This run uses the ASAP7 PDK with modified .lib files. The gates' delay, capacitance and power values were changed, so the results differ from those of the original ASAP7. The other PDK files (.lef, .gds, wire RC) are unchanged.

--- src/rtl/adc_sched_pkg.sv ---
`default_nettype none
// ============================================================================
// Module      : adc_sched_pkg
// Description : Shared types, default constants and flag indices for the
//               ADC conversion scheduler.
// Revision    : 1.0 - initial release
// ============================================================================
package adc_sched_pkg;

  typedef enum logic [1:0] {
    IDLE      = 2'd0,
    START     = 2'd1,
    WAIT_DONE = 2'd2,
    CAPTURE   = 2'd3
  } sched_state_t;

  localparam int unsigned c_def_fifo_depth     = 4;
  localparam int unsigned c_def_start_cycles   = 4;
  localparam int unsigned c_def_timeout_cycles = 4096;
  localparam int unsigned c_def_period_w       = 16;
  localparam int unsigned c_data_w             = 16;

  localparam int unsigned c_flag_timeout  = 0;
  localparam int unsigned c_flag_missed   = 1;
  localparam int unsigned c_flag_overflow = 2;
  localparam int unsigned c_num_flags     = 3;

  typedef logic [c_num_flags-1:0] flags_t;

  // Sticky update: a set event in the clearing cycle still lands.
  function automatic flags_t next_flags(input flags_t cur, input flags_t set, input logic clr);
    return (clr ? '0 : cur) | set;
  endfunction

endpackage
`default_nettype wire

--- src/rtl/adc_result_fifo.sv ---
`default_nettype none
// ============================================================================
// Module      : adc_result_fifo
// Description : First-word-fall-through result FIFO with level output.
// Revision    : 1.0 - initial release
// ============================================================================
module adc_result_fifo #(
  parameter int unsigned DATA_W = 16,
  parameter int unsigned DEPTH  = 4
) (
  input  logic                      clk,
  input  logic                      rst_n,
  input  logic                      i_push,
  input  logic [DATA_W-1:0]         i_push_data,
  input  logic                      i_pop,
  output logic [DATA_W-1:0]         o_rd_data,
  output logic                      o_full,
  output logic                      o_empty,
  output logic [$clog2(DEPTH):0]    o_level
);

  localparam int unsigned c_aw = (DEPTH > 1) ? $clog2(DEPTH) : 1;
  localparam logic [c_aw:0] c_full_level = (c_aw + 1)'(DEPTH);
  localparam logic [c_aw:0] c_level_one  = (c_aw + 1)'(1);
  localparam logic [c_aw-1:0] c_ptr_one  = c_aw'(1);

  logic [DATA_W-1:0] r_mem [DEPTH];
  logic [c_aw-1:0]   r_wr_ptr;
  logic [c_aw-1:0]   r_rd_ptr;
  logic [c_aw:0]     r_level;

  logic w_full;
  logic w_empty;
  logic w_do_pop;
  logic w_do_push;

  assign w_full    = (r_level == c_full_level);
  assign w_empty   = (r_level == '0);
  assign w_do_pop  = i_pop & ~w_empty;
  // A full FIFO still accepts a push when the head leaves in the same cycle.
  assign w_do_push = i_push & (~w_full | w_do_pop);

  always_ff @(posedge clk) begin
    if (w_do_push) begin
      r_mem[r_wr_ptr] <= i_push_data;
    end
  end

  always_ff @(posedge clk or negedge rst_n) begin
    if (!rst_n) begin
      r_wr_ptr <= '0;
      r_rd_ptr <= '0;
      r_level  <= '0;
    end else begin
      if (w_do_push) begin
        r_wr_ptr <= r_wr_ptr + c_ptr_one;
      end
      if (w_do_pop) begin
        r_rd_ptr <= r_rd_ptr + c_ptr_one;
      end
      case ({w_do_push, w_do_pop})
        2'b10:   r_level <= r_level + c_level_one;
        2'b01:   r_level <= r_level - c_level_one;
        default: r_level <= r_level;
      endcase
    end
  end

  assign o_rd_data = w_empty ? '0 : r_mem[r_rd_ptr];
  assign o_full    = w_full;
  assign o_empty   = w_empty;
  assign o_level   = r_level;

endmodule
`default_nettype wire

--- src/rtl/adc_conv_scheduler.sv ---
`default_nettype none
// ============================================================================
// Module      : adc_conv_scheduler
// Description : Periodic / single-shot ADC conversion sequencer with result
//               FIFO and sticky timeout, missed-trigger and overflow flags.
// Revision    : 1.0 - initial release
// ============================================================================
module adc_conv_scheduler
  import adc_sched_pkg::*;
#(
  parameter int unsigned FIFO_DEPTH     = c_def_fifo_depth,
  parameter int unsigned START_CYCLES   = c_def_start_cycles,
  parameter int unsigned TIMEOUT_CYCLES = c_def_timeout_cycles,
  parameter int unsigned PERIOD_W       = c_def_period_w
) (
  input  logic                          clk,
  input  logic                          rst_n,
  input  logic                          enable_in,
  input  logic                          single_shot_in,
  input  logic [PERIOD_W-1:0]           period_in,
  input  logic                          clear_flags_in,
  output logic                          start_conversion_out,
  input  logic                          conversion_finished_in,
  input  logic [c_data_w-1:0]           result_in,
  output logic                          rd_valid_out,
  output logic [c_data_w-1:0]           rd_data_out,
  input  logic                          rd_ready_in,
  output logic                          busy_out,
  output logic                          timeout_out,
  output logic                          missed_trigger_out,
  output logic                          overflow_out,
  output logic [$clog2(FIFO_DEPTH):0]   fifo_level_out
);

  localparam int unsigned c_tow = (TIMEOUT_CYCLES > 2) ? $clog2(TIMEOUT_CYCLES) : 1;
  localparam logic [c_tow-1:0]    c_to_last    = c_tow'(TIMEOUT_CYCLES - 1);
  localparam logic [c_tow-1:0]    c_to_one     = c_tow'(1);
  localparam logic [3:0]          c_start_last = 4'(START_CYCLES - 1);
  localparam logic [PERIOD_W-1:0] c_period_one = PERIOD_W'(1);

  sched_state_t r_state;
  sched_state_t w_state_nxt;

  logic                r_done_meta;
  logic                r_done_s;
  logic                r_done_s_d;
  logic                w_done_rise;

  logic [PERIOD_W-1:0] r_period_cnt;
  logic                r_trigger;
  logic                w_req;

  logic [3:0]          r_start_cnt;
  logic [c_tow-1:0]    r_to_cnt;
  logic                r_start_out;

  logic                w_push;
  logic                w_timeout_hit;
  logic                w_missed_hit;
  logic                w_overflow_hit;
  flags_t              w_flag_set;
  flags_t              r_flags;

  logic                w_fifo_full;
  logic                w_fifo_empty;
  logic                w_fifo_pop;

  always_ff @(posedge clk or negedge rst_n) begin
    if (!rst_n) begin
      r_done_meta <= 1'b0;
      r_done_s    <= 1'b0;
      r_done_s_d  <= 1'b0;
    end else begin
      r_done_meta <= conversion_finished_in;
      r_done_s    <= r_done_meta;
      r_done_s_d  <= r_done_s;
    end
  end

  assign w_done_rise = r_done_s & ~r_done_s_d;

  // Trigger is registered so the first one lands a cycle after enable rises;
  // a zero period keeps the counter at 0 and triggers every enabled cycle.
  always_ff @(posedge clk or negedge rst_n) begin
    if (!rst_n) begin
      r_period_cnt <= '0;
      r_trigger    <= 1'b0;
    end else if (!enable_in) begin
      r_period_cnt <= '0;
      r_trigger    <= 1'b0;
    end else if (r_period_cnt == '0) begin
      r_period_cnt <= period_in;
      r_trigger    <= 1'b1;
    end else begin
      r_period_cnt <= r_period_cnt - c_period_one;
      r_trigger    <= 1'b0;
    end
  end

  assign w_req = r_trigger | single_shot_in;

  always_comb begin
    w_state_nxt   = r_state;
    w_push        = 1'b0;
    w_timeout_hit = 1'b0;
    case (r_state)
      IDLE: begin
        if (w_req) begin
          w_state_nxt = START;
        end
      end
      START: begin
        if (r_start_cnt == c_start_last) begin
          w_state_nxt = WAIT_DONE;
        end
      end
      WAIT_DONE: begin
        if (w_done_rise) begin
          w_state_nxt = CAPTURE;
        end else if (r_to_cnt == c_to_last) begin
          w_state_nxt   = IDLE;
          w_timeout_hit = 1'b1;
        end
      end
      CAPTURE: begin
        w_push      = 1'b1;
        w_state_nxt = IDLE;
      end
      default: w_state_nxt = IDLE;
    endcase
  end

  always_ff @(posedge clk or negedge rst_n) begin
    if (!rst_n) begin
      r_state     <= IDLE;
      r_start_cnt <= '0;
      r_to_cnt    <= '0;
      r_start_out <= 1'b0;
    end else begin
      r_state     <= w_state_nxt;
      r_start_cnt <= (r_state == START) ? r_start_cnt + 4'd1 : 4'd0;
      r_to_cnt    <= (r_state == WAIT_DONE) ? r_to_cnt + c_to_one : '0;
      r_start_out <= (w_state_nxt == START);
    end
  end

  assign w_missed_hit   = (r_state != IDLE) &
                          ((r_trigger & (period_in != '0)) | single_shot_in);
  assign w_fifo_pop     = rd_ready_in & ~w_fifo_empty;
  assign w_overflow_hit = w_push & w_fifo_full & ~w_fifo_pop;

  always_comb begin
    w_flag_set                  = '0;
    w_flag_set[c_flag_timeout]  = w_timeout_hit;
    w_flag_set[c_flag_missed]   = w_missed_hit;
    w_flag_set[c_flag_overflow] = w_overflow_hit;
  end

  always_ff @(posedge clk or negedge rst_n) begin
    if (!rst_n) begin
      r_flags <= '0;
    end else begin
      r_flags <= next_flags(r_flags, w_flag_set, clear_flags_in);
    end
  end

  adc_result_fifo #(
    .DATA_W (c_data_w),
    .DEPTH  (FIFO_DEPTH)
  ) u_fifo (
    .clk         (clk),
    .rst_n       (rst_n),
    .i_push      (w_push),
    .i_push_data (result_in),
    .i_pop       (w_fifo_pop),
    .o_rd_data   (rd_data_out),
    .o_full      (w_fifo_full),
    .o_empty     (w_fifo_empty),
    .o_level     (fifo_level_out)
  );

  assign start_conversion_out = r_start_out;
  assign rd_valid_out         = ~w_fifo_empty;
  assign busy_out             = (r_state != IDLE);
  assign timeout_out          = r_flags[c_flag_timeout];
  assign missed_trigger_out   = r_flags[c_flag_missed];
  assign overflow_out         = r_flags[c_flag_overflow];

endmodule
`default_nettype wire

--- config.mk ---
export PLATFORM = asap7
export DESIGN_NAME = adc_conv_scheduler
export DESIGN_NICKNAME = d
export VERILOG_FILES = /design/src/rtl/adc_sched_pkg.sv /design/src/rtl/adc_result_fifo.sv /design/src/rtl/adc_conv_scheduler.sv
export SDC_FILE = /design/constraint.sdc
export NUM_CORES = 1
export LEC_CHECK = 0
export BC_NLDM_LIB_FILES = /design/modified/asap7sc7p5t_AO_RVT_FF_nldm_211120.lib /design/modified/asap7sc7p5t_INVBUF_RVT_FF_nldm_220122.lib /design/modified/asap7sc7p5t_OA_RVT_FF_nldm_211120.lib /design/modified/asap7sc7p5t_SIMPLE_RVT_FF_nldm_211120.lib /design/modified/asap7sc7p5t_SEQ_RVT_FF_nldm_220123.lib
export BUFFER_PORTS_ARGS = -buffer_cell BUFx2_ASAP7_75t_R
export CAP_MARGIN = 30
export CORE_MARGIN = 1.2
export CORE_UTILIZATION = 50
export CORNER = BC
export DETAILED_ROUTE_END_ITERATION = 7
export PLACE_DENSITY = 0.77
export SETUP_SLACK_MARGIN = 2.0
export SLEW_MARGIN = 0
export SYNTH_ARGS = -nofsm -noshare
export SYNTH_HDL_FRONTEND = slang
export SYNTH_SLANG_ARGS = --single-unit
--- constraint.sdc ---
# times in ps, capacitances in fF
create_clock -name clk -period 450 [get_ports clk]
set_clock_uncertainty 5 [all_clocks]
set_input_delay 22.5 -clock clk [delete_from_list [all_inputs] [get_ports clk]]
set_output_delay 22.5 -clock clk [all_outputs]
set_load 5 [all_outputs]
--- asap7_excerpts/config.mk ---
# From asap7/config.mk (excerpt)
# A value set with ?= is a default, which the design's own settings replace.
export DONT_USE_CELLS          = *x1p*_ASAP7* *xp*_ASAP7*
export DONT_USE_CELLS          += SDF* ICG*
export IO_PLACER_H             ?= M4
export IO_PLACER_V             ?= M5
export MIN_ROUTING_LAYER       ?= M2
export MIN_CLK_ROUTING_LAYER   ?= M4
export MAX_ROUTING_LAYER       ?= M7
--- asap7_excerpts/tech.lef ---
# From asap7/lef/asap7_tech_1x_201209.lef (excerpt)
LAYER M2
  TYPE ROUTING ;
  DIRECTION HORIZONTAL ;
  WIDTH 0.018 ;
  PITCH 0.045 0.036 ;
END M2
LAYER M3
  TYPE ROUTING ;
  DIRECTION VERTICAL ;
  PITCH 0.036 ;
  WIDTH 0.018 ;
END M3
LAYER M4
  TYPE ROUTING ;
  DIRECTION HORIZONTAL ;
  PITCH 0.048 ;
  WIDTH 0.024 ;
END M4
LAYER M5
  TYPE ROUTING ;
  DIRECTION VERTICAL ;
  PITCH 0.048 ;
  WIDTH 0.024 ;
END M5
LAYER M6
  TYPE ROUTING ;
  DIRECTION HORIZONTAL ;
  PITCH 0.064 ;
  WIDTH 0.032 ;
END M6
LAYER M7
  TYPE ROUTING ;
  DIRECTION VERTICAL ;
  PITCH 0.064 ;
  WIDTH 0.032 ;
  TYPE ROUTING ;
  DIRECTION VERTICAL ;
END M7
# From asap7/lef/asap7sc7p5t_28_R_1x_220121a.lef (excerpt)
SITE asap7sc7p5t
  CLASS CORE ;
  SIZE 0.054 BY 0.270 ;
END asap7sc7p5t
--- asap7_excerpts/setRC.tcl ---
# From asap7/setRC.tcl (excerpt)
# Resistance in kohm and capacitance in fF, per um of wire. Final timing uses extracted values instead.
set_layer_rc -layer M2 -resistance 4.62311E-02 -capacitance 1.84542E-01
set_layer_rc -layer M3 -resistance 3.63251E-02 -capacitance 1.53955E-01
set_layer_rc -layer M4 -resistance 2.03083E-02 -capacitance 1.89434E-01
set_layer_rc -layer M5 -resistance 1.93005E-02 -capacitance 1.71593E-01
set_layer_rc -layer M6 -resistance 1.18619E-02 -capacitance 1.76146E-01
set_layer_rc -layer M7 -resistance 1.25311E-02 -capacitance 1.47030E-01
set_wire_rc -signal -resistance 3.23151E-02 -capacitance 1.73323E-01
set_wire_rc -clock -resistance 5.13971E-02 -capacitance 1.44549E-01
--- asap7_excerpts/modified/cells.lib ---
/* modified .lib: these are not the original PDK's values */
/* An excerpt, not the whole library; the values are the modified ones that the flow read. Cells:
   for some kinds of gate, the type with the most instances after synthesis (run 1). Some cells of
   the worst setup path after synthesis (run 1) are included. Delay tables are given for some arcs
   of that path, cut to the rows and columns near its slews and loads. Where several tables fit an
   arc's edges, the slowest sets its delay; tables that set no delay on this path are left out. The
   other tables are samples, cut to their first index points. Units and nominal conditions, the same
   in each file, are given once. Other cells, attributes and tables are omitted. */
/* /design/modified/asap7sc7p5t_AO_RVT_FF_nldm_211120.lib (modified) */
library (asap7sc7p5t_AO_RVT_FF_nldm_211120) {
  delay_model : table_lookup;
  capacitive_load_unit (1,ff);
  leakage_power_unit : "1pW";
  time_unit : "1ps";
  voltage_unit : "1V";
  input_threshold_pct_fall : 50;
  input_threshold_pct_rise : 50;
  nom_voltage : 0.77;
  output_threshold_pct_fall : 50;
  output_threshold_pct_rise : 50;
  slew_lower_threshold_pct_fall : 10;
  slew_lower_threshold_pct_rise : 10;
  slew_upper_threshold_pct_fall : 90;
  slew_upper_threshold_pct_rise : 90;
  lu_table_template (delay_template_7x7_x1) {
    variable_1 : input_net_transition;
    variable_2 : total_output_net_capacitance;
  }
  power_lut_template (power_template_7x7_x1) {
    variable_1 : input_transition_time;
    variable_2 : total_output_net_capacitance;
  }
  cell (AO21x1_ASAP7_75t_R) {
    area : 0.08748;
    leakage_power () {
      value : 103.339;
    }
    pin (Y) {
      direction : output;
      function : "(A1 * A2) + (B)";
      timing () {
        related_pin : "A1";
        timing_sense : positive_unate;
        timing_type : combinational;
        cell_rise (delay_template_7x7_x1) {
          index_1 ("5, 10, 20");
          index_2 ("0.72, 1.44");
          values ( \
            "12.0594, 14.2841", \
            "12.9181, 15.1464", \
            "14.3398, 16.6088" \
          );
        }
      }
      internal_power () {
        related_pin : "B";
        when : "(!A1 * !A2)";
        rise_power (power_template_7x7_x1) {
          index_1 ("5, 10");
          index_2 ("0.72, 1.44, 2.88");
          values ( \
            "0.0946679, 0.0991215, 0.102984", \
            "0.0901223, 0.093787, 0.0977846" \
          );
        }
      }
    }
    pin (A1) {
      direction : input;
      capacitance : 0.651008;
    }
    pin (A2) {
      direction : input;
      capacitance : 0.665882;
    }
    pin (B) {
      direction : input;
      capacitance : 0.666186;
    }
  }
}
/* /design/modified/asap7sc7p5t_INVBUF_RVT_FF_nldm_220122.lib (modified) */
library (asap7sc7p5t_INVBUF_RVT_FF_nldm_211120) {
  lu_table_template (delay_template_7x7_x1) {
    variable_1 : input_net_transition;
    variable_2 : total_output_net_capacitance;
  }
  cell (BUFx2_ASAP7_75t_R) {
    area : 0.0729;
    leakage_power () {
      value : 93.0671;
    }
    pin (Y) {
      direction : output;
      function : "A";
    }
    pin (A) {
      direction : input;
      capacitance : 0.565501;
    }
  }
  cell (BUFx3_ASAP7_75t_R) {
    area : 0.08748;
    pin (Y) {
      direction : output;
      function : "A";
      timing () {
        related_pin : "A";
        timing_sense : positive_unate;
        timing_type : combinational;
        cell_fall (delay_template_7x7_x1) {
          index_1 ("5, 10, 20");
          index_2 ("5.76, 11.52");
          values ( \
            "16.6671, 21.5128", \
            "18.2915, 23.1391", \
            "21.408, 26.2685" \
          );
        }
      }
    }
    pin (A) {
      direction : input;
      capacitance : 0.679643;
    }
  }
  cell (INVx1_ASAP7_75t_R) {
    area : 0.04374;
    leakage_power () {
      value : 41.0964;
    }
    pin (Y) {
      direction : output;
      function : "!A";
      timing () {
        related_pin : "A";
        timing_sense : negative_unate;
        timing_type : combinational;
        cell_rise (delay_template_7x7_x1) {
          index_1 ("5, 10, 20");
          index_2 ("0.72, 1.44");
          values ( \
            "8.54578, 11.7952", \
            "10.9777, 14.5622", \
            "14.4193, 19.1806" \
          );
        }
      }
    }
    pin (A) {
      direction : input;
      capacitance : 0.704227;
    }
  }
}
/* /design/modified/asap7sc7p5t_OA_RVT_FF_nldm_211120.lib (modified) */
library (asap7sc7p5t_OA_RVT_FF_nldm_211120) {
  lu_table_template (delay_template_7x7_x1) {
    variable_1 : input_net_transition;
    variable_2 : total_output_net_capacitance;
  }
  cell (OA211x2_ASAP7_75t_R) {
    area : 0.11664;
    leakage_power () {
      value : 136.239;
    }
    pin (Y) {
      direction : output;
      function : "(A1 * B * C) + (A2 * B * C)";
    }
    pin (A1) {
      direction : input;
      capacitance : 0.665634;
    }
    pin (A2) {
      direction : input;
      capacitance : 0.701615;
    }
    pin (B) {
      direction : input;
      capacitance : 0.537531;
    }
    pin (C) {
      direction : input;
      capacitance : 0.550131;
    }
  }
  cell (OAI22x1_ASAP7_75t_R) {
    area : 0.1458;
    pin (Y) {
      direction : output;
      function : "(!A1 * !A2) + (!B1 * !B2)";
      timing () {
        related_pin : "B1";
        timing_sense : negative_unate;
        timing_type : combinational;
        when : "(A1 * A2 * !B2)";
        cell_rise (delay_template_7x7_x1) {
          index_1 ("20, 40, 80");
          index_2 ("0.72, 1.44");
          values ( \
            "22.4795, 26.2885", \
            "27.9882, 32.5627", \
            "36.1857, 41.8472" \
          );
        }
      }
    }
    pin (A1) {
      direction : input;
      capacitance : 1.4731;
    }
    pin (A2) {
      direction : input;
      capacitance : 1.64228;
    }
    pin (B1) {
      direction : input;
      capacitance : 1.3584;
    }
    pin (B2) {
      direction : input;
      capacitance : 1.53659;
    }
  }
}
/* /design/modified/asap7sc7p5t_SIMPLE_RVT_FF_nldm_211120.lib (modified) */
library (asap7sc7p5t_SIMPLE_RVT_FF_nldm_250407) {
  lu_table_template (delay_template_7x7) {
    variable_1 : input_net_transition;
    variable_2 : total_output_net_capacitance;
  }
  power_lut_template (power_template_7x7) {
    variable_1 : input_transition_time;
    variable_2 : total_output_net_capacitance;
  }
  cell (AND3x1_ASAP7_75t_R) {
    area : 0.08748;
    cell_leakage_power : 46.4273;
    leakage_power () {
      value : 46.4273;
    }
    pin (Y) {
      direction : output;
      function : "(A * B * C)";
      timing () {
        related_pin : "A";
        timing_sense : positive_unate;
        timing_type : combinational;
        cell_rise (delay_template_7x7) {
          index_1 ("5, 10, 20");
          index_2 ("0.72, 1.44");
          values ( \
            "28.5412, 33.1799", \
            "30.8166, 35.4295", \
            "35.3269, 39.964" \
          );
        }
      }
      internal_power () {
        related_pin : "C";
        rise_power (power_template_7x7) {
          index_1 ("5, 10, 20");
          index_2 ("0.72, 1.44, 2.88");
          values ( \
            "0.311427, 0.319885, 0.33009", \
            "0.302244, 0.310611, 0.320848", \
            "0.293724, 0.299197, 0.308317" \
          );
        }
      }
    }
    pin (A) {
      direction : input;
      capacitance : 0.842785;
    }
    pin (B) {
      direction : input;
      capacitance : 0.790057;
    }
    pin (C) {
      direction : input;
      capacitance : 0.832588;
    }
  }
  cell (NAND2x1_ASAP7_75t_R) {
    area : 0.08748;
    cell_leakage_power : 92.739;
    leakage_power () {
      value : 92.739;
    }
    pin (Y) {
      direction : output;
      function : "(!A) + (!B)";
      timing () {
        related_pin : "A";
        timing_sense : negative_unate;
        timing_type : combinational;
        cell_rise (delay_template_7x7) {
          index_1 ("5, 10, 20");
          index_2 ("0.72, 1.44, 2.88");
          values ( \
            "7.91004, 9.95234, 13.9223", \
            "9.58186, 11.6364, 15.6333", \
            "12.5402, 14.9847, 19.1393" \
          );
        }
      }
    }
    pin (A) {
      direction : input;
      capacitance : 1.19767;
    }
    pin (B) {
      direction : input;
      capacitance : 1.19941;
    }
  }
  cell (NOR2x1_ASAP7_75t_R) {
    area : 0.08748;
    cell_leakage_power : 44.9554;
    leakage_power () {
      value : 44.9554;
    }
    pin (Y) {
      direction : output;
      function : "(!A * !B)";
      timing () {
        related_pin : "A";
        timing_sense : negative_unate;
        timing_type : combinational;
        cell_rise (delay_template_7x7) {
          index_1 ("5, 10, 20");
          index_2 ("0.72, 1.44, 2.88");
          values ( \
            "8.10003, 10.3552, 14.766", \
            "9.55497, 11.8821, 16.315", \
            "11.4294, 14.204, 19.1297" \
          );
        }
      }
    }
    pin (A) {
      direction : input;
      capacitance : 1.1657;
    }
    pin (B) {
      direction : input;
      capacitance : 1.18148;
    }
  }
  cell (OR3x1_ASAP7_75t_R) {
    area : 0.08748;
    cell_leakage_power : 77.1751;
    leakage_power () {
      value : 77.1751;
    }
    pin (Y) {
      direction : output;
      function : "(A) + (B) + (C)";
    }
    pin (A) {
      direction : input;
      capacitance : 0.745212;
    }
    pin (B) {
      direction : input;
      capacitance : 0.699033;
    }
    pin (C) {
      direction : input;
      capacitance : 0.736746;
    }
  }
  cell (OR3x2_ASAP7_75t_R) {
    area : 0.10206;
    pin (Y) {
      direction : output;
      function : "(A) + (B) + (C)";
      timing () {
        related_pin : "C";
        timing_sense : positive_unate;
        timing_type : combinational;
        cell_fall (delay_template_7x7) {
          index_1 ("10, 20, 40, 80");
          index_2 ("1.44, 2.88");
          values ( \
            "45.8359, 51.1184", \
            "48.9116, 54.1871", \
            "54.2604, 59.6478", \
            "62.6157, 68.1568" \
          );
        }
      }
    }
    pin (A) {
      direction : input;
      capacitance : 0.746211;
    }
    pin (B) {
      direction : input;
      capacitance : 0.698973;
    }
    pin (C) {
      direction : input;
      capacitance : 0.733485;
    }
  }
  cell (OR4x1_ASAP7_75t_R) {
    area : 0.10206;
    pin (Y) {
      direction : output;
      function : "(A) + (B) + (C) + (D)";
      timing () {
        related_pin : "C";
        timing_sense : positive_unate;
        timing_type : combinational;
        cell_fall (delay_template_7x7) {
          index_1 ("20, 40, 80, 160");
          index_2 ("0.72, 1.44");
          values ( \
            "50.0852, 55.2718", \
            "55.4703, 60.8529", \
            "63.8785, 69.401", \
            "78.6774, 84.5393" \
          );
        }
      }
    }
    pin (A) {
      direction : input;
      capacitance : 0.7489;
    }
    pin (B) {
      direction : input;
      capacitance : 0.699555;
    }
    pin (C) {
      direction : input;
      capacitance : 0.698061;
    }
    pin (D) {
      direction : input;
      capacitance : 0.718705;
    }
  }
  cell (OR4x2_ASAP7_75t_R) {
    area : 0.11664;
    pin (Y) {
      direction : output;
      function : "(A) + (B) + (C) + (D)";
      timing () {
        related_pin : "C";
        timing_sense : positive_unate;
        timing_type : combinational;
        cell_fall (delay_template_7x7) {
          index_1 ("10, 20, 40");
          index_2 ("1.44, 2.88, 5.76, 11.52");
          values ( \
            "57.9971, 63.9267, 73.4201, 88.9689", \
            "61.1273, 67.0545, 76.548, 92.1011", \
            "67.2399, 73.1788, 82.6877, 98.235" \
          );
        }
      }
    }
    pin (A) {
      direction : input;
      capacitance : 0.748926;
    }
    pin (B) {
      direction : input;
      capacitance : 0.699926;
    }
    pin (C) {
      direction : input;
      capacitance : 0.697319;
    }
    pin (D) {
      direction : input;
      capacitance : 0.717875;
    }
  }
  cell (TIEHIx1_ASAP7_75t_R) {
    area : 0.04374;
    cell_leakage_power : 0.882143;
    leakage_power () {
      value : 0.882143;
    }
    pin (H) {
      direction : output;
      function : "1";
    }
  }
  cell (XNOR2x2_ASAP7_75t_R) {
    area : 0.16038;
    cell_leakage_power : 114.23;
    leakage_power () {
      value : 114.23;
    }
    pin (Y) {
      direction : output;
      function : "(A * B) + (!A * !B)";
      timing () {
        related_pin : "A";
        timing_sense : non_unate;
        timing_type : combinational;
        cell_rise (delay_template_7x7) {
          index_1 ("5, 10");
          index_2 ("1.44, 2.88");
          values ( \
            "22.6015, 25.0729", \
            "23.8609, 26.3382" \
          );
        }
      }
    }
    pin (A) {
      direction : input;
      capacitance : 1.24458;
    }
    pin (B) {
      direction : input;
      capacitance : 1.16649;
    }
  }
}
/* /design/modified/asap7sc7p5t_SEQ_RVT_FF_nldm_220123.lib (modified) */
library (asap7sc7p5t_SEQ_RVT_FF_nldm_220123) {
  lu_table_template (delay_template_7x7) {
    variable_1 : input_net_transition;
    variable_2 : total_output_net_capacitance;
  }
  power_lut_template (passive_power_template_7x1) {
    variable_1 : input_transition_time;
  }
  cell (DFFASRHQNx1_ASAP7_75t_R) {
    area : 0.37908;
    pin (QN) {
      direction : output;
      function : "IQN";
      timing () {
        related_pin : "CLK";
        timing_sense : non_unate;
        timing_type : rising_edge;
        cell_fall (delay_template_7x7) {
          index_1 ("5, 10");
          index_2 ("2.88, 5.76");
          values ( \
            "61.2511, 73.8708", \
            "63.2658, 75.8816" \
          );
        }
      }
    }
    pin (CLK) {
      direction : input;
      capacitance : 0.623908;
    }
    pin (D) {
      direction : input;
      capacitance : 0.773052;
    }
    pin (RESETN) {
      direction : input;
      capacitance : 0.995607;
    }
    pin (SETN) {
      direction : input;
      capacitance : 1.44393;
    }
    ff (IQN,IQNN) {
      clear : "!SETN";
      clocked_on : "CLK";
      next_state : "!D";
      preset : "!RESETN";
    }
  }
  cell (DFFHQNx1_ASAP7_75t_R) {
    area : 0.2916;
    leakage_power () {
      value : 100.968;
    }
    pin (QN) {
      direction : output;
      function : "IQN";
    }
    pin (CLK) {
      direction : input;
      capacitance : 0.647292;
      internal_power () {
        when : "(!D * !QN)";
        fall_power (passive_power_template_7x1) {
          index_1 ("5, 10");
          values ( \
            "0.912422, 0.905057" \
          );
        }
      }
    }
    pin (D) {
      direction : input;
      capacitance : 0.770474;
    }
    ff (IQN,IQNN) {
      clocked_on : "CLK";
      next_state : "!D";
    }
  }
}
Results with the modified .lib:
# --- Word-level counts from Yosys, hierarchy flattened ---
# Memories as Yosys holds them, arrays and structs flattened.
# Index checks and enable logic that the tools add are counted.
op_classes:
  n_addsub: 7
  eq_ne: 9
  muxes: 20
  n_bitwise: 16
  reduce_logical: 6
ops:
  columns: ["operator", "count"]
  rows:
  - ["16-bit two-way mux", 3]
  - ["16-bit logical NOT", 1]
  - ["16-bit nonzero test", 1]
  - ["16-bit by 1-bit subtractor with 16-bit output, second input constant", 1]
  - ["12-bit by 1-bit adder with 12-bit output, second input constant", 1]
  - ["12-bit == test, second input constant", 1]
  - ["12-bit two-way mux", 1]
  - ["1-bit AND", 8]
  - ["1-bit two-way mux", 8]
  - ["2-bit two-way mux", 4]
  - ["2-bit case mux with 4 select lines", 1]
  - ["2-bit by 1-bit == test with 1-bit output, second input constant", 3]
  - ["2-bit == test, second input constant", 3]
  - ["3-bit case mux with 2 select lines", 1]
  - ["2-bit by 1-bit adder with 2-bit output, second input constant", 2]
  - ["4-bit by 1-bit adder with 4-bit output, second input constant", 1]
  - ["4-bit by 2-bit == test with 1-bit output, second input constant", 1]
  - ["4-bit two-way mux", 1]
  - ["1-bit inverter", 4]
  - ["2-bit nonzero test", 2]
  - ["3-bit by 1-bit adder with 3-bit output, second input constant", 1]
  - ["3-bit == test, second input constant", 1]
  - ["3-bit logical NOT", 1]
  - ["3-bit two-way mux", 1]
  - ["other kinds (4)", 6]
word_totals:
  ff_bits: 49
  ramBits: 64
  inputBits: 39
  output_inout_bits: 25
  word_cells: 72
  mem_count: 1
memory_table:
  columns: ["name", "depth", "word_bits", "read_ports", "rd_ports_with_merged_regs", "write_ports", "line", "rtl"]
  rows:
  - ["u_fifo.r_mem", 4, 16, 1, 0, 1, "adc_result_fifo.sv:27", "logic [DATA_W-1:0] r_mem [DEPTH];"]

# --- Longest topological paths before layout ---
# Gate-level depths: netlist (run 1).
logic_depth:
  ltp_word: 8
  ltp_mapped: 7
  ltp_nobuf: 4

# --- By module ---
# Synthesis (run 1) repeated with hierarchy kept, for this count alone.
hier_totals:
  hier_cells: 578
  area_unflattened_um2: 81.269
by_module_without_submodules:
  columns: ["module", "instances", "cells_per_inst", "area_per_inst_um2", "seq_area_each_um2"]
  rows:
  - ["adc_result_fifo", 1, 389, 50.607, 21.316]
  - ["adc_conv_scheduler", 1, 189, 30.662, 15.921]

# --- Least setup slack after synthesis (run 1) ---
# Ideal clock, no wire load.
synth_timing:
  kind: "register -> register"
  start: "reg r_to_cnt[0]"
  end: "reg r_flags[0]"
  setup_ps: 24.6
  arrival_ps: 298.8
  setup_slack_ps: 121.6
  path_stages_with_launch: 6
  cell_sequence: "DFFASRHQNx1 > OR4x1 > BUFx3 > OR4x2 > OR3x2 > OAI22x1"
synth_between:
  elab_chain_cells: 5
synth_lines:
  columns: ["element", "line", "rtl"]
  rows:
  - ["start: declaration", "adc_conv_scheduler.sv:54", "logic [c_tow-1:0] r_to_cnt;"]
  - ["start signal: assignment", "adc_conv_scheduler.sv:142", "r_to_cnt <= (r_state == WAIT_DONE) ? r_to_cnt + c_to_one : '0;"]
  - ["12-bit == test", "adc_conv_scheduler.sv:120", "end else if (r_to_cnt == c_to_last) begin"]
  - ["1-bit two-way mux", "adc_conv_scheduler.sv:120", null]
  - ["1-bit two-way mux", "adc_conv_scheduler.sv:118", "if (w_done_rise) begin"]
  - ["1-bit two-way mux", "adc_conv_scheduler.sv:106", "case (r_state)"]
  - ["3-bit bitwise OR", "adc_sched_pkg.sv:32", "return (clr ? '0 : cur) | set;"]
  - ["end signal: assignment", "adc_conv_scheduler.sv:163", "r_flags <= next_flags(r_flags, w_flag_set, clear_flags_in);"]
  - ["end: declaration", "adc_conv_scheduler.sv:62", "flags_t r_flags;"]
# No other way between the ends.
# A chain may end at the register's enable or synchronous reset.

# --- Worst setup path after layout (run 1) ---
layout_timing:
  start: "reg u_fifo.r_rd_ptr[0]"
  end: "out rd_data_out[6]"
layout_between:
  elab_chain_cells: 2
layout_lines:
  columns: ["element", "line", "rtl"]
  rows:
  - ["start: declaration", "adc_result_fifo.sv:29", "logic [c_aw-1:0] r_rd_ptr;"]
  - ["start signal: assignment", "adc_result_fifo.sv:59", "r_rd_ptr <= r_rd_ptr + c_ptr_one;"]
  - ["memory 4 x 16 bit", null, null]
  - ["16-bit two-way mux", "adc_result_fifo.sv:69", "assign o_rd_data = w_empty ? '0 : r_mem[r_rd_ptr];"]
  - ["end: declaration", "adc_conv_scheduler.sv:26", "output logic [c_data_w-1:0] rd_data_out,"]
# No other way between the ends.

# --- Cells and area after synthesis (run 1), for the excerpt's cell types ---
synth_cells_by_type:
  columns: ["lib_cell", "count", "area_um2"]
  rows:
  - ["INVx1", 80, 3.499]
  - ["AND3x1", 79, 6.911]
  - ["AO21x1", 70, 6.124]
  - ["DFFHQNx1", 64, 18.662]
  - ["DFFASRHQNx1", 49, 18.575]
  - ["OA211x2", 46, 5.365]
  - ["NAND2x1", 46, 4.024]
  - ["BUFx2", 42, 3.062]
  - ["XNOR2x2", 14, 2.245]
  - ["OR3x1", 8, 0.700]
  - ["OR4x1", 5, 0.510]
  - ["NOR2x1", 5, 0.437]
  - ["OR4x2", 2, 0.233]
  - ["OAI22x1", 1, 0.146]
  - ["OR3x2", 1, 0.102]
  - ["BUFx3", 1, 0.087]
  - ["TIEHIx1", 1, 0.044]
  - ["types not in the excerpt (16)", 85, 9.302]
  - ["total", 599, 80.030]

# --- Cell delays on the worst setup path before layout (run 1) ---
# Ideal clock, no wire load.
synth_path_start:
  kind: "register -> register"
  launch_clk_at_ps: 0.0
synth_path_arcs:
  columns: ["lib_cell", "arc", "edge_in_out", "input_transition_ps", "load_cap_fF", "arc_delay_ps", "out_arrival_ps"]
  rows:
  - ["DFFASRHQNx1", "CLK to QN", "rise to fall", 0.0, 4.84, 67.8, 67.8]
  - ["OR4x1", "C to Y", "fall to fall", 47.3, 0.68, 56.7, 124.5]
  - ["BUFx3", "A to Y", "fall to fall", 18.8, 6.91, 22.0, 146.5]
  - ["OR4x2", "C to Y", "fall to fall", 15.0, 4.14, 69.6, 216.2]
  - ["OR3x2", "C to Y", "fall to fall", 35.0, 2.84, 58.2, 274.3]
  - ["OAI22x1", "B1 to Y", "fall to rise", 26.0, 0.77, 24.4, 298.8]
synth_path_end:
  arrival_ps: 298.8
  required_time_ps: 420.4
  setup_slack_ps: 121.6

Results with the modified .lib:
==> results of run 1 <==
[cells by family after synthesis]
logic type	share of synthesized area
buffers and inverters	0.0838
DFF	0.465
other	0.000547
AOI/OAI and AO/OA	0.212
xor gates and xnor gates	0.0381
and+or+nand+nor	0.200
[final timing paths]
path                                    start             endpoint  slack, ps
max in group asynchronous               rst_n     r_period_cnt[12]        365
setup / recovery           u_fifo.r_rd_ptr[0]       rd_data_out[6]         21
hold reg to reg                   r_done_meta             r_done_s         43
hold / removal                          rst_n     r_period_cnt[13]       -0.3
min in group clk                result_in[10]  u_fifo.r_mem[0][10]          1
setup reg to reg                   r_state[0]   u_fifo.r_mem[3][0]         85
[cell usage after synthesis, types with 10 or more instances]
cell type	n	area share
INVx1	80	0.044
AND3x1	79	0.086
AO21x1	70	0.077
DFFHQNx1	64	0.23
DFFASRHQNx1	49	0.23
NAND2x1	46	0.050
OA211x2	46	0.067
BUFx2	42	0.038
OA21x2	29	0.037
XNOR2x2	14	0.028
AND4x1	11	0.014
AND2x2	10	0.011
[flip-flops by register name, summed over array words and instances (netlist names)]
signal / cells
u_fifo.r_wr_ptr: 2
r_trigger: 1
r_to_cnt: 12
r_period_cnt: 16
u_fifo.o_level: 3
r_done_s: 1
u_fifo.r_rd_ptr: 2
r_done_meta: 1
r_start_cnt: 4
r_flags: 3
start_conversion_out: 1
r_done_s_d: 1
u_fifo.r_mem: 64
r_state: 2
[area by class of cell]
type,instances,area [um2],share of cell area
clock buffer,25,4.45,0.0458
clock inverter,7,0.510,0.00526
inverter,81,3.56,0.0367
multi-input combinational,361,36.0,0.371
sequential,113,37.2,0.384
tap,92,2.68,0.0276
tie,49,2.14,0.0221
timing repair buffer,140,10.4,0.107
[metal layers]
| layer | wire (um) | track usage | up-vias |
|---|---|---|---|
| M7 | 0 | 0 | - |
| M5 | 54 | 0.0282 | 0 |
| M4 | 178 | 0.0281 | 53 |
| M6 | 0 | 0 | 0 |
| M2 | 596 | 0.208 | 3205 |
| M3 | 794 | 0.175 | 412 |
| M1 | - | - | 2330 |
[where the power goes]
part | internal [uW] | switching (uW) | leakage (uW) | total [uW]
combinational | 469 | 577 | 0.0362 | 1050
clock | 270 | 181 | 0.00485 | 451
sequential | 752 | 120 | 0.0104 | 873
total | 1490 | 878 | 0.0514 | 2370
[metrics by stage]
step | total power, uW | setup slack (ps) | hold WS, ps | util | cells
after CTS | 2360 | 28.7 | 0.516 | 0.621 | 867
after global routing | 2440 | 10.9 | 0.579 | 0.621 | 868
after global placement | 1890 | 93.2 | 16.0 | 0.559 | 770
after detailed placement | 1910 | 86.5 | 16.1 | 0.559 | 770
after floorplan | 1770 | 122 | -4.64 | - | 647
final | 2370 | 21.4 | -0.274 | 0.621 | 868
[worst min-delay path: cells and delay by family]
family / cells / cell delay (ps)
buffers and inverters: 3 / 82
==> run metrics, run 1 <==
Critical Path RT=423 ps; Detailed Route WL=1620 um; Crit path max-delay family=compound AO/OA/AOI/OAI gates; Worst Path Arrival=401 ps; Final Wtd Congestion=0.545; average size of a mapped cell=0.134 um2; # diodes=0; # port buffers=63; Final Cycle Share=0.952; first-pass GRT wire length=2650 um; Rel. slew slack=0.434; DIE AREA=227 um2; status=finished, violations left; drt via density=6.91; CP Depth=5; width of the die=15.1 um; worst r2r path cells=4; Pre-antenna DRT Iters=4; vias in the first global route=5687; final setup fails=0; grt ovf=0; Tmin final=429 ps; Initial Util=0.512; Peak VDD IR=5140 uV; largest fanout on the critical path=18; Site Rows=46; Slew Limit Fails=0; slowest CP cell=OA211x2; Max Cap Viol=0; pwr dens=24400 nW/um2; post-cts repair resize count=0; Placed Area=87.3 um2; Area Growth Syn to Fin=21.3%; commonest non-fill, non-tap cell in the layout=BUFx2; Die Ht=15.1 um; clock sinks=113; synth warn=1; share of cells above drive strength 1=0.367; Cell variety after synth=33; Buf/Inv on CP=3; Post-CTS Setup Repair Bufs=0; Post-synth ARST share=0.434; setup TNS=0 ps; hold_buf cts=65; worst hold path class=in2async; Avg WL per Cell=1.87 um; pin count of the biggest net entering global routing=66; vias post-DR=6000; Worst path max stage delay=115 ps; fin nets=802; gr usage total=0.0896; endpoint class of the critical path=output port; number of fill cells=789; Worst-path clk slew=11 ps; Post-DRT Antenna Nets=0; RSZ-0062 raised after global routing=no; CTS tree=built; Starting DRT DRC Count=201; IO Pins=64; failing checks=hold timing; Root Driver=BUFx4; Max clock buf depth=2; Synth Register Bits=113; Seq/Total Area, Yosys=0.465; commonest cells after routing, fill and taps aside=131 x BUFx2, 80 x INVx1, 79 x AND3x1; Leakage=0.0514 uW; WHS=-0.274 ps; Post-Syn Area=80.0 um2; H-tree Lvls=4; DRC errors left=0; CP Launch Type=register; dpl hpwl=1050 um; Syn Inst Count=599; Worst Tran Pin Value=181 ps; fmax=2330 MHz; Final Hold Fails=2; clock latency on the worst-skew pair=63 ps; Worst Setup Path Type=reg2out; core area=156 um2; CP cell instances=BUFx3 -> INVx1 -> OA211x2 -> OA21x2 -> BUFx2; Synth Flop Type=DFFHQNx1; Final Instance Area=97.0 um2; clock buffer count from CTS=17
No activity file was read; power rests on OpenSTA's default activity.
==> run 2: changes to the inputs <==
- ABC_AREA: default -> 1
Results with the modified .lib:
==> run 2 against run 1 <==
  * The run now ends clean
  * Total power is 3.4% higher
  * Global-route usage is 0.69 points lower
  * Worst setup slack gained 78 ps
  * Synthesized area grew 5.6%
  * Cell area grew 7.3%
  * Register-to-register slack improved by 38 ps
  * Sequential share of layout area decreased by 2.6 points
  * Critical endpoint is now rd_data_out[9]
  * Combinational power increased by 7%
  * Highest routed layer unchanged
==> run metrics, run 2 <==
clock latency on the worst-skew pair=61 ps (about the same); status=finished clean; Power Total=2450 uW (+3.4%); core area=164 um2 (+4.8%); clock buffer count from CTS=17 (unchanged); Post-synth ARST share=0.434 (unchanged); Avg WL per Cell=1.65 um (-12%); gr usage total=0.0827 (-0.00687); Initial Util=0.516 (+0.00385); Worst Path Arrival=323 ps (-78 ps); leading area contributor after synthesis=DFFHQNx1; Cell variety after synth=34 (+3.0%); Register Area=37.2 um2 (unchanged); Pre-antenna DRT Iters=3 (-1); CP cell instances=BUFx3 -> INVx1 -> AO21x1 -> AO21x1 -> AOI21x1 -> BUFx2; commonest non-fill, non-tap cell in the layout=BUFx2; RSZ-0062 raised after global routing=no; Leakage=0.0581 uW (+13%); Crit path max-delay family=buffers and inverters; WHS=1.36 ps (+1.63 ps); Rel. slew slack=0.393 (-0.0415); Top Registers=u_fifo.r_mem (64), r_period_cnt (16), r_to_cnt (12); first-pass GRT wire length=2640 um (-0.57%); Worst Tran Pin Value=194 ps (+13.3 ps); synth warn=1 (unchanged); area fraction of the dominant cell type after synthesis=0.221 (-0.0124); average size of a mapped cell=0.137 um2 (+2.7%); Max Cap Viol=0 (unchanged); number of fill cells=796 (+0.89%); Detailed Route WL=1530 um (-5.5%); Post-Syn Area=84.5 um2 (+5.6%); Tmin final=350 ps (-78.3 ps); # diodes=0 (unchanged); max reg flops=64 (unchanged); H-tree Lvls=4 (unchanged); Final Hold Fails=0 (-2); pin count of the biggest net entering global routing=46 (-30%); width of the die=15.4 um (+2.3%); Root Driver=BUFx4; Worst Setup Path Type=reg2out; Seq/Total Area, Yosys=0.441 (-0.0246); Area Growth Syn to Fin=23.2%; drt via density=6.35 (-8.1%); Max clock buf depth=2 (unchanged); largest fanout on the critical path=18 (unchanged); Critical Path RT=423 ps (about the same); Starting DRT DRC Count=140 (-30%); most numerous cell in the Yosys netlist=NAND2x1; Worst-path clk slew=12 ps (about the same); clock sinks=113 (unchanged); setup TNS=0 ps (unchanged); worst r2r path cells=6 (+2); DIE AREA=237 um2 (+4.7%); DRC errors left=0 (unchanged); vias in the first global route=5974 (+5.0%); Final Cycle Share=0.778 (-0.174); # port buffers=63 (unchanged); Post-DRT Antenna Nets=0 (unchanged); worst hold path class=in2async; Buf/Inv on CP=3 (unchanged); Peak VDD IR=5470 uV (+6.5%); Syn Inst Count=616 (+2.8%); Site Rows=47 (+2.2%); dpl hpwl=1010 um (-3.1%); IO Pins=64 (unchanged); CP Launch Type=register; Synth top cells by count=110 x NAND2x1, 84 x AO21x1, 68 x OA21x2; DP Cell Count=798 (+3.6%); pwr dens=23500 nW/um2 (-3.6%); ranking of synthesized cells by area=DFFHQNx1 22%, DFFASRHQNx1 22%, NAND2x1 11%, AO21x1 8.7%, OA21x2 8.2%; CP Depth=6 (+1); commonest cells after routing, fill and taps aside=165 x BUFx2, 110 x NAND2x1, 84 x AO21x1; vias post-DR=5919 (-1.4%); Final Wtd Congestion=0.531 (-2.7%); Worst path max stage delay=90 ps (-25 ps); CTS tree=built; fin nets=864 (+7.7%); slowest CP cell=INVx1; Core Util, Final=0.636 (+0.0149); endpoint class of the critical path=output port; Slew Limit Fails=0 (unchanged); final cell count without fillers=932 (+7.4%); Most common cell on crit path=AO21x1; Biggest register=u_fifo.r_mem; Synth Register Bits=113 (unchanged); area of the multi-input gates=41.7 um2 (+16%); Synth Flop Type=DFFHQNx1; share of cells above drive strength 1=0.366 (-0.000920); grt ovf=0 (unchanged); Die Ht=15.4 um (+2.3%); final setup fails=0 (unchanged); fmax=2860 MHz (+22%)
[run 2: routing by layer]
metal	GRT usage	wire length (um)	vias to the layer above
M7	0	0	-
M6	0	0	0
M5	0.0267	52	0
M4	0.0296	117	56
M3	0.172	782	283
M2	0.174	581	3206
M1	-	-	2374
[run 2: worst reg2reg max path: cells and delay by family, from the launching register on]
| kind | cells | stage delay, ps |
|---|---|---|
| and+or+nand+nor | 3 | 132 |
| AOI/OAI and AO/OA | 2 | 78 |
| DFF | 1 | 76 |
| buffers and inverters | 1 | 18 |
[run 2: worst paths after layout]
kind / start / to / slack, ps
setup / recovery: u_fifo.r_rd_ptr[0] / rd_data_out[9] / 100
hold / removal: rst_n / r_period_cnt[14] / 1
setup reg to reg: u_fifo.o_level[0] / u_fifo.r_mem[1][6] / 123
hold reg to reg: r_done_meta / r_done_s / 42
max in group asynchronous: rst_n / r_period_cnt[8] / 367
min in group clk: period_in[15] / r_period_cnt[15] / 3
[run 2: cells by family after synthesis]
group	after synthesis	share of synthesized area
AO/OA/AOI/OAI	205	0.247
AND/OR/NAND/NOR	197	0.225
flip-flops	113	0.441
buffers and inverters	89	0.0656
XOR/XNOR	11	0.0209
other	1	0.000518
[run 2: stage by stage]
| step | instance area [um2] | setup slack (ps) |
|---|---|---|
| 5_1_grt | 104 | 91.4 |
| 6_report | 104 | 99.8 |
| 2_1_floorplan | 86.6 | 176 |
| 3_3_place_gp | 91.6 | 133 |
| 4_1_cts | 104 | 105 |
| 3_5_place_dp | 91.6 | 126 |
[run 2: power breakdown]
group / internal [uW] / switching [uW] / total (uW)
registers: 734 / 136 / 870
clock network: 269 / 192 / 461
logic: 481 / 639 / 1120
total: 1480 / 966 / 2450
[run 2: repair_timing]
action,CTS,global route
hold buffers,101,1
endpoints found under the hold margin,134,3
setup buffers,0,0
resized for setup,0,0
[run 2: final cells by class]
cell class | instances | share of cell area
tie | 49 | 0.0206
multi-input combinational | 413 | 0.400
inverter | 63 | 0.0283
clock inverter | 10 | 0.00798
tap | 94 | 0.0263
clock buffer | 22 | 0.0410
sequential | 113 | 0.358
timing repair buffer | 168 | 0.118
==> run 3: changes to the inputs <==
- ABC_AREA: 1 -> 0
- PLACE_DENSITY: 0.77 -> 0.8
- clock period: 450 -> 300 ps (I/O delays scaled with it)
Results with the modified .lib:
==> run 3 against run 2 <==
  * Global-route usage rose by 1.2 points
  * Sequential share of layout area fell by 0.58 points
  * Core utilization rose by 4.2 points
  * Clock power rose by 41%
  * First-iteration DRC count rose by 50%
  * Routed wire length rose by 19%
  * Cell count rose by 1.4%
  * Highest routed layer unchanged
  * Combinational power rose by 74%
  * Via count rose by 11%
==> run metrics, run 3 (synthesis gave the netlist of run 1 again) <==
grt ovf=0 (unchanged); Starting DRT DRC Count=210 (+50%); share of cells above drive strength 1=0.437 (+0.0709); DRC errors left=0 (unchanged); # port buffers=63 (unchanged); Tmin final=299 ps; # diodes=0 (unchanged); Post-DRT Antenna Nets=0 (unchanged); gr usage total=0.0951 (+0.0124); Rel. slew slack=0.368 (-0.0252); max reg flops=64 (unchanged); WHS=2.41 ps (+1.05 ps); Final Instance Area=106 um2 (+1.7%); width of the die=15.1 um (-2.3%); Top Registers=u_fifo.r_mem (64), r_period_cnt (16), r_to_cnt (12); first-pass GRT wire length=2850 um (+8.0%); Critical Path RT=280 ps (-142 ps); Avg WL per Cell=1.94 um (+18%); pin count of the biggest net entering global routing=50 (+8.7%); Initial Util=0.512 (-0.00385); Max clock buf depth=2 (unchanged); Core Util, Final=0.677 (+0.0416); IO Pins=64 (unchanged); worst hold path stage count=6; Biggest register=u_fifo.r_mem; Detailed Route WL=1830 um (+19%); dpl hpwl=1130 um (+11%); drt via density=6.95 (+9.4%); vias in the first global route=6072 (+1.6%); Placed Area=91.2 um2 (-0.41%); Final Wtd Congestion=0.574 (+8.2%); largest fanout on the critical path=8 (-10); endpoint of the worst register-to-register path=r_period_cnt[2]; worst hold path class=in2reg; Root Driver=BUFx4; fmax=3350 MHz; Pre-antenna DRT Iters=4 (+1); Slew Limit Fails=0 (unchanged); Final Hold Fails=0 (unchanged); worst reg2reg path startpoint=r_period_cnt[13]; setup TNS=0 ps (unchanged); CTS tree=built; Area Growth Syn to Fin=32.3%; final setup fails=0 (unchanged); endpoint class of the critical path=output port; CP Launch Type=register; WL M4=196 um (+68%); DIE AREA=227 um2 (-4.5%); M3 wire len=971 um (+24%); worst r2r path cells=5 (-1); hold wc startpoint=conversion_finished_in; clock buffer count from CTS=17 (unchanged); final cell count without fillers=945 (+1.4%); RSZ-0062 raised after global routing=yes; clock latency on the worst-skew pair=62 ps (about the same); Max Cap Viol=0 (unchanged); commonest cells after routing, fill and taps aside=134 x BUFx2, 79 x INVx1, 78 x AND3x1; vias post-DR=6568 (+11%); DP Cell Count=805 (+0.88%); commonest non-fill, non-tap cell in the layout=BUFx2; DR top layer=M5; wire length on M2=620 um (+6.7%); Worst-path clk slew=12 ps (about the same); pwr dens=36600 nW/um2 (+56%); fin nets=879 (+1.7%); Die Ht=15.1 um (-2.3%); Worst Setup Path Type=reg2out; Peak VDD IR=9470 uV (+73%); clock sinks=113 (unchanged); core area=156 um2 (-4.6%); Worst Path Arrival=279 ps (-44 ps); Final Cycle Share=0.995; Critical Path Start=u_fifo.r_rd_ptr[1]; H-tree Lvls=4 (unchanged); end of the worst hold path=r_done_meta; Site Rows=46 (-2.1%); status=finished clean; reg2reg setup slack=8 ps (-116 ps); Leakage=0.0615 uW (+5.8%); Worst Tran Pin Value=202 ps (+8.05 ps)
-- run 3: through the flow --
stage / worst slack [ps] / power [uW]
finish: 1.41 / 3880
global route: -7.43 / 3980
CTS: 0.483 / 3740
detailed placement: -19.6 / 2990
global placement: -13.2 / 2970
floorplan: -27.9 / 2670
-- run 3: timing repair --
action,CTS,global route
setup buffers,6,12
setup endpoints to repair,33,31
resized for setup,11,23
pin swaps,12,12
hold endpoints to repair,136,4
gates cloned,2,4
hold buffers,84,1
-- run 3: report_power, final --
group / total [uW] / internal, uW / switching, uW
clock: 648 / 336 / 312
sequential: 1280 / 1130 / 156
combinational: 1950 / 935 / 1010
-- run 3: area by class of cell --
| class | instances | area, um2 |
|---|---|---|
| Clock buffer | 17 | 3.37 |
| Clock inverter | 15 | 1.36 |
| Fill cell | 716 | 50.4 |
| Inverter | 81 | 3.60 |
| Multi-Input combinational cell | 362 | 37.2 |
| Sequential cell | 113 | 37.2 |
| Tap cell | 92 | 2.68 |
| Tie cell | 49 | 2.14 |
| Timing Repair Buffer | 216 | 18.3 |
-- run 3: worst max-delay path: stages (launching register included) --
cell and delay, ps:
DFFASRHQNx1 55, BUFx6f 19, BUFx6f 14, BUFx16f 16, NAND2x1 6, OA211x2 48, OA21x2 35, BUFx3 18
-- run 3: how the worst max path moves through the flow --
stage                      endpoint  slack [ps]  cells after the start
global placement    r_period_cnt[5]         -13                      5
global route         rd_data_out[0]          -7                      7
CTS                 rd_data_out[14]         0.5                      6
detailed placement  r_period_cnt[1]         -20                      5
floorplan                r_flags[0]         -28                      5
finish              rd_data_out[12]           1                      7
-- run 3: metal layers --
layer | GRT usage | vias to the layer above
M4 | 0.0260 | 54
M1 | - | 2484
M6 | 0 | 0
M7 | 0 | -
M3 | 0.205 | 500
M5 | 0.0255 | 0
M2 | 0.205 | 3530
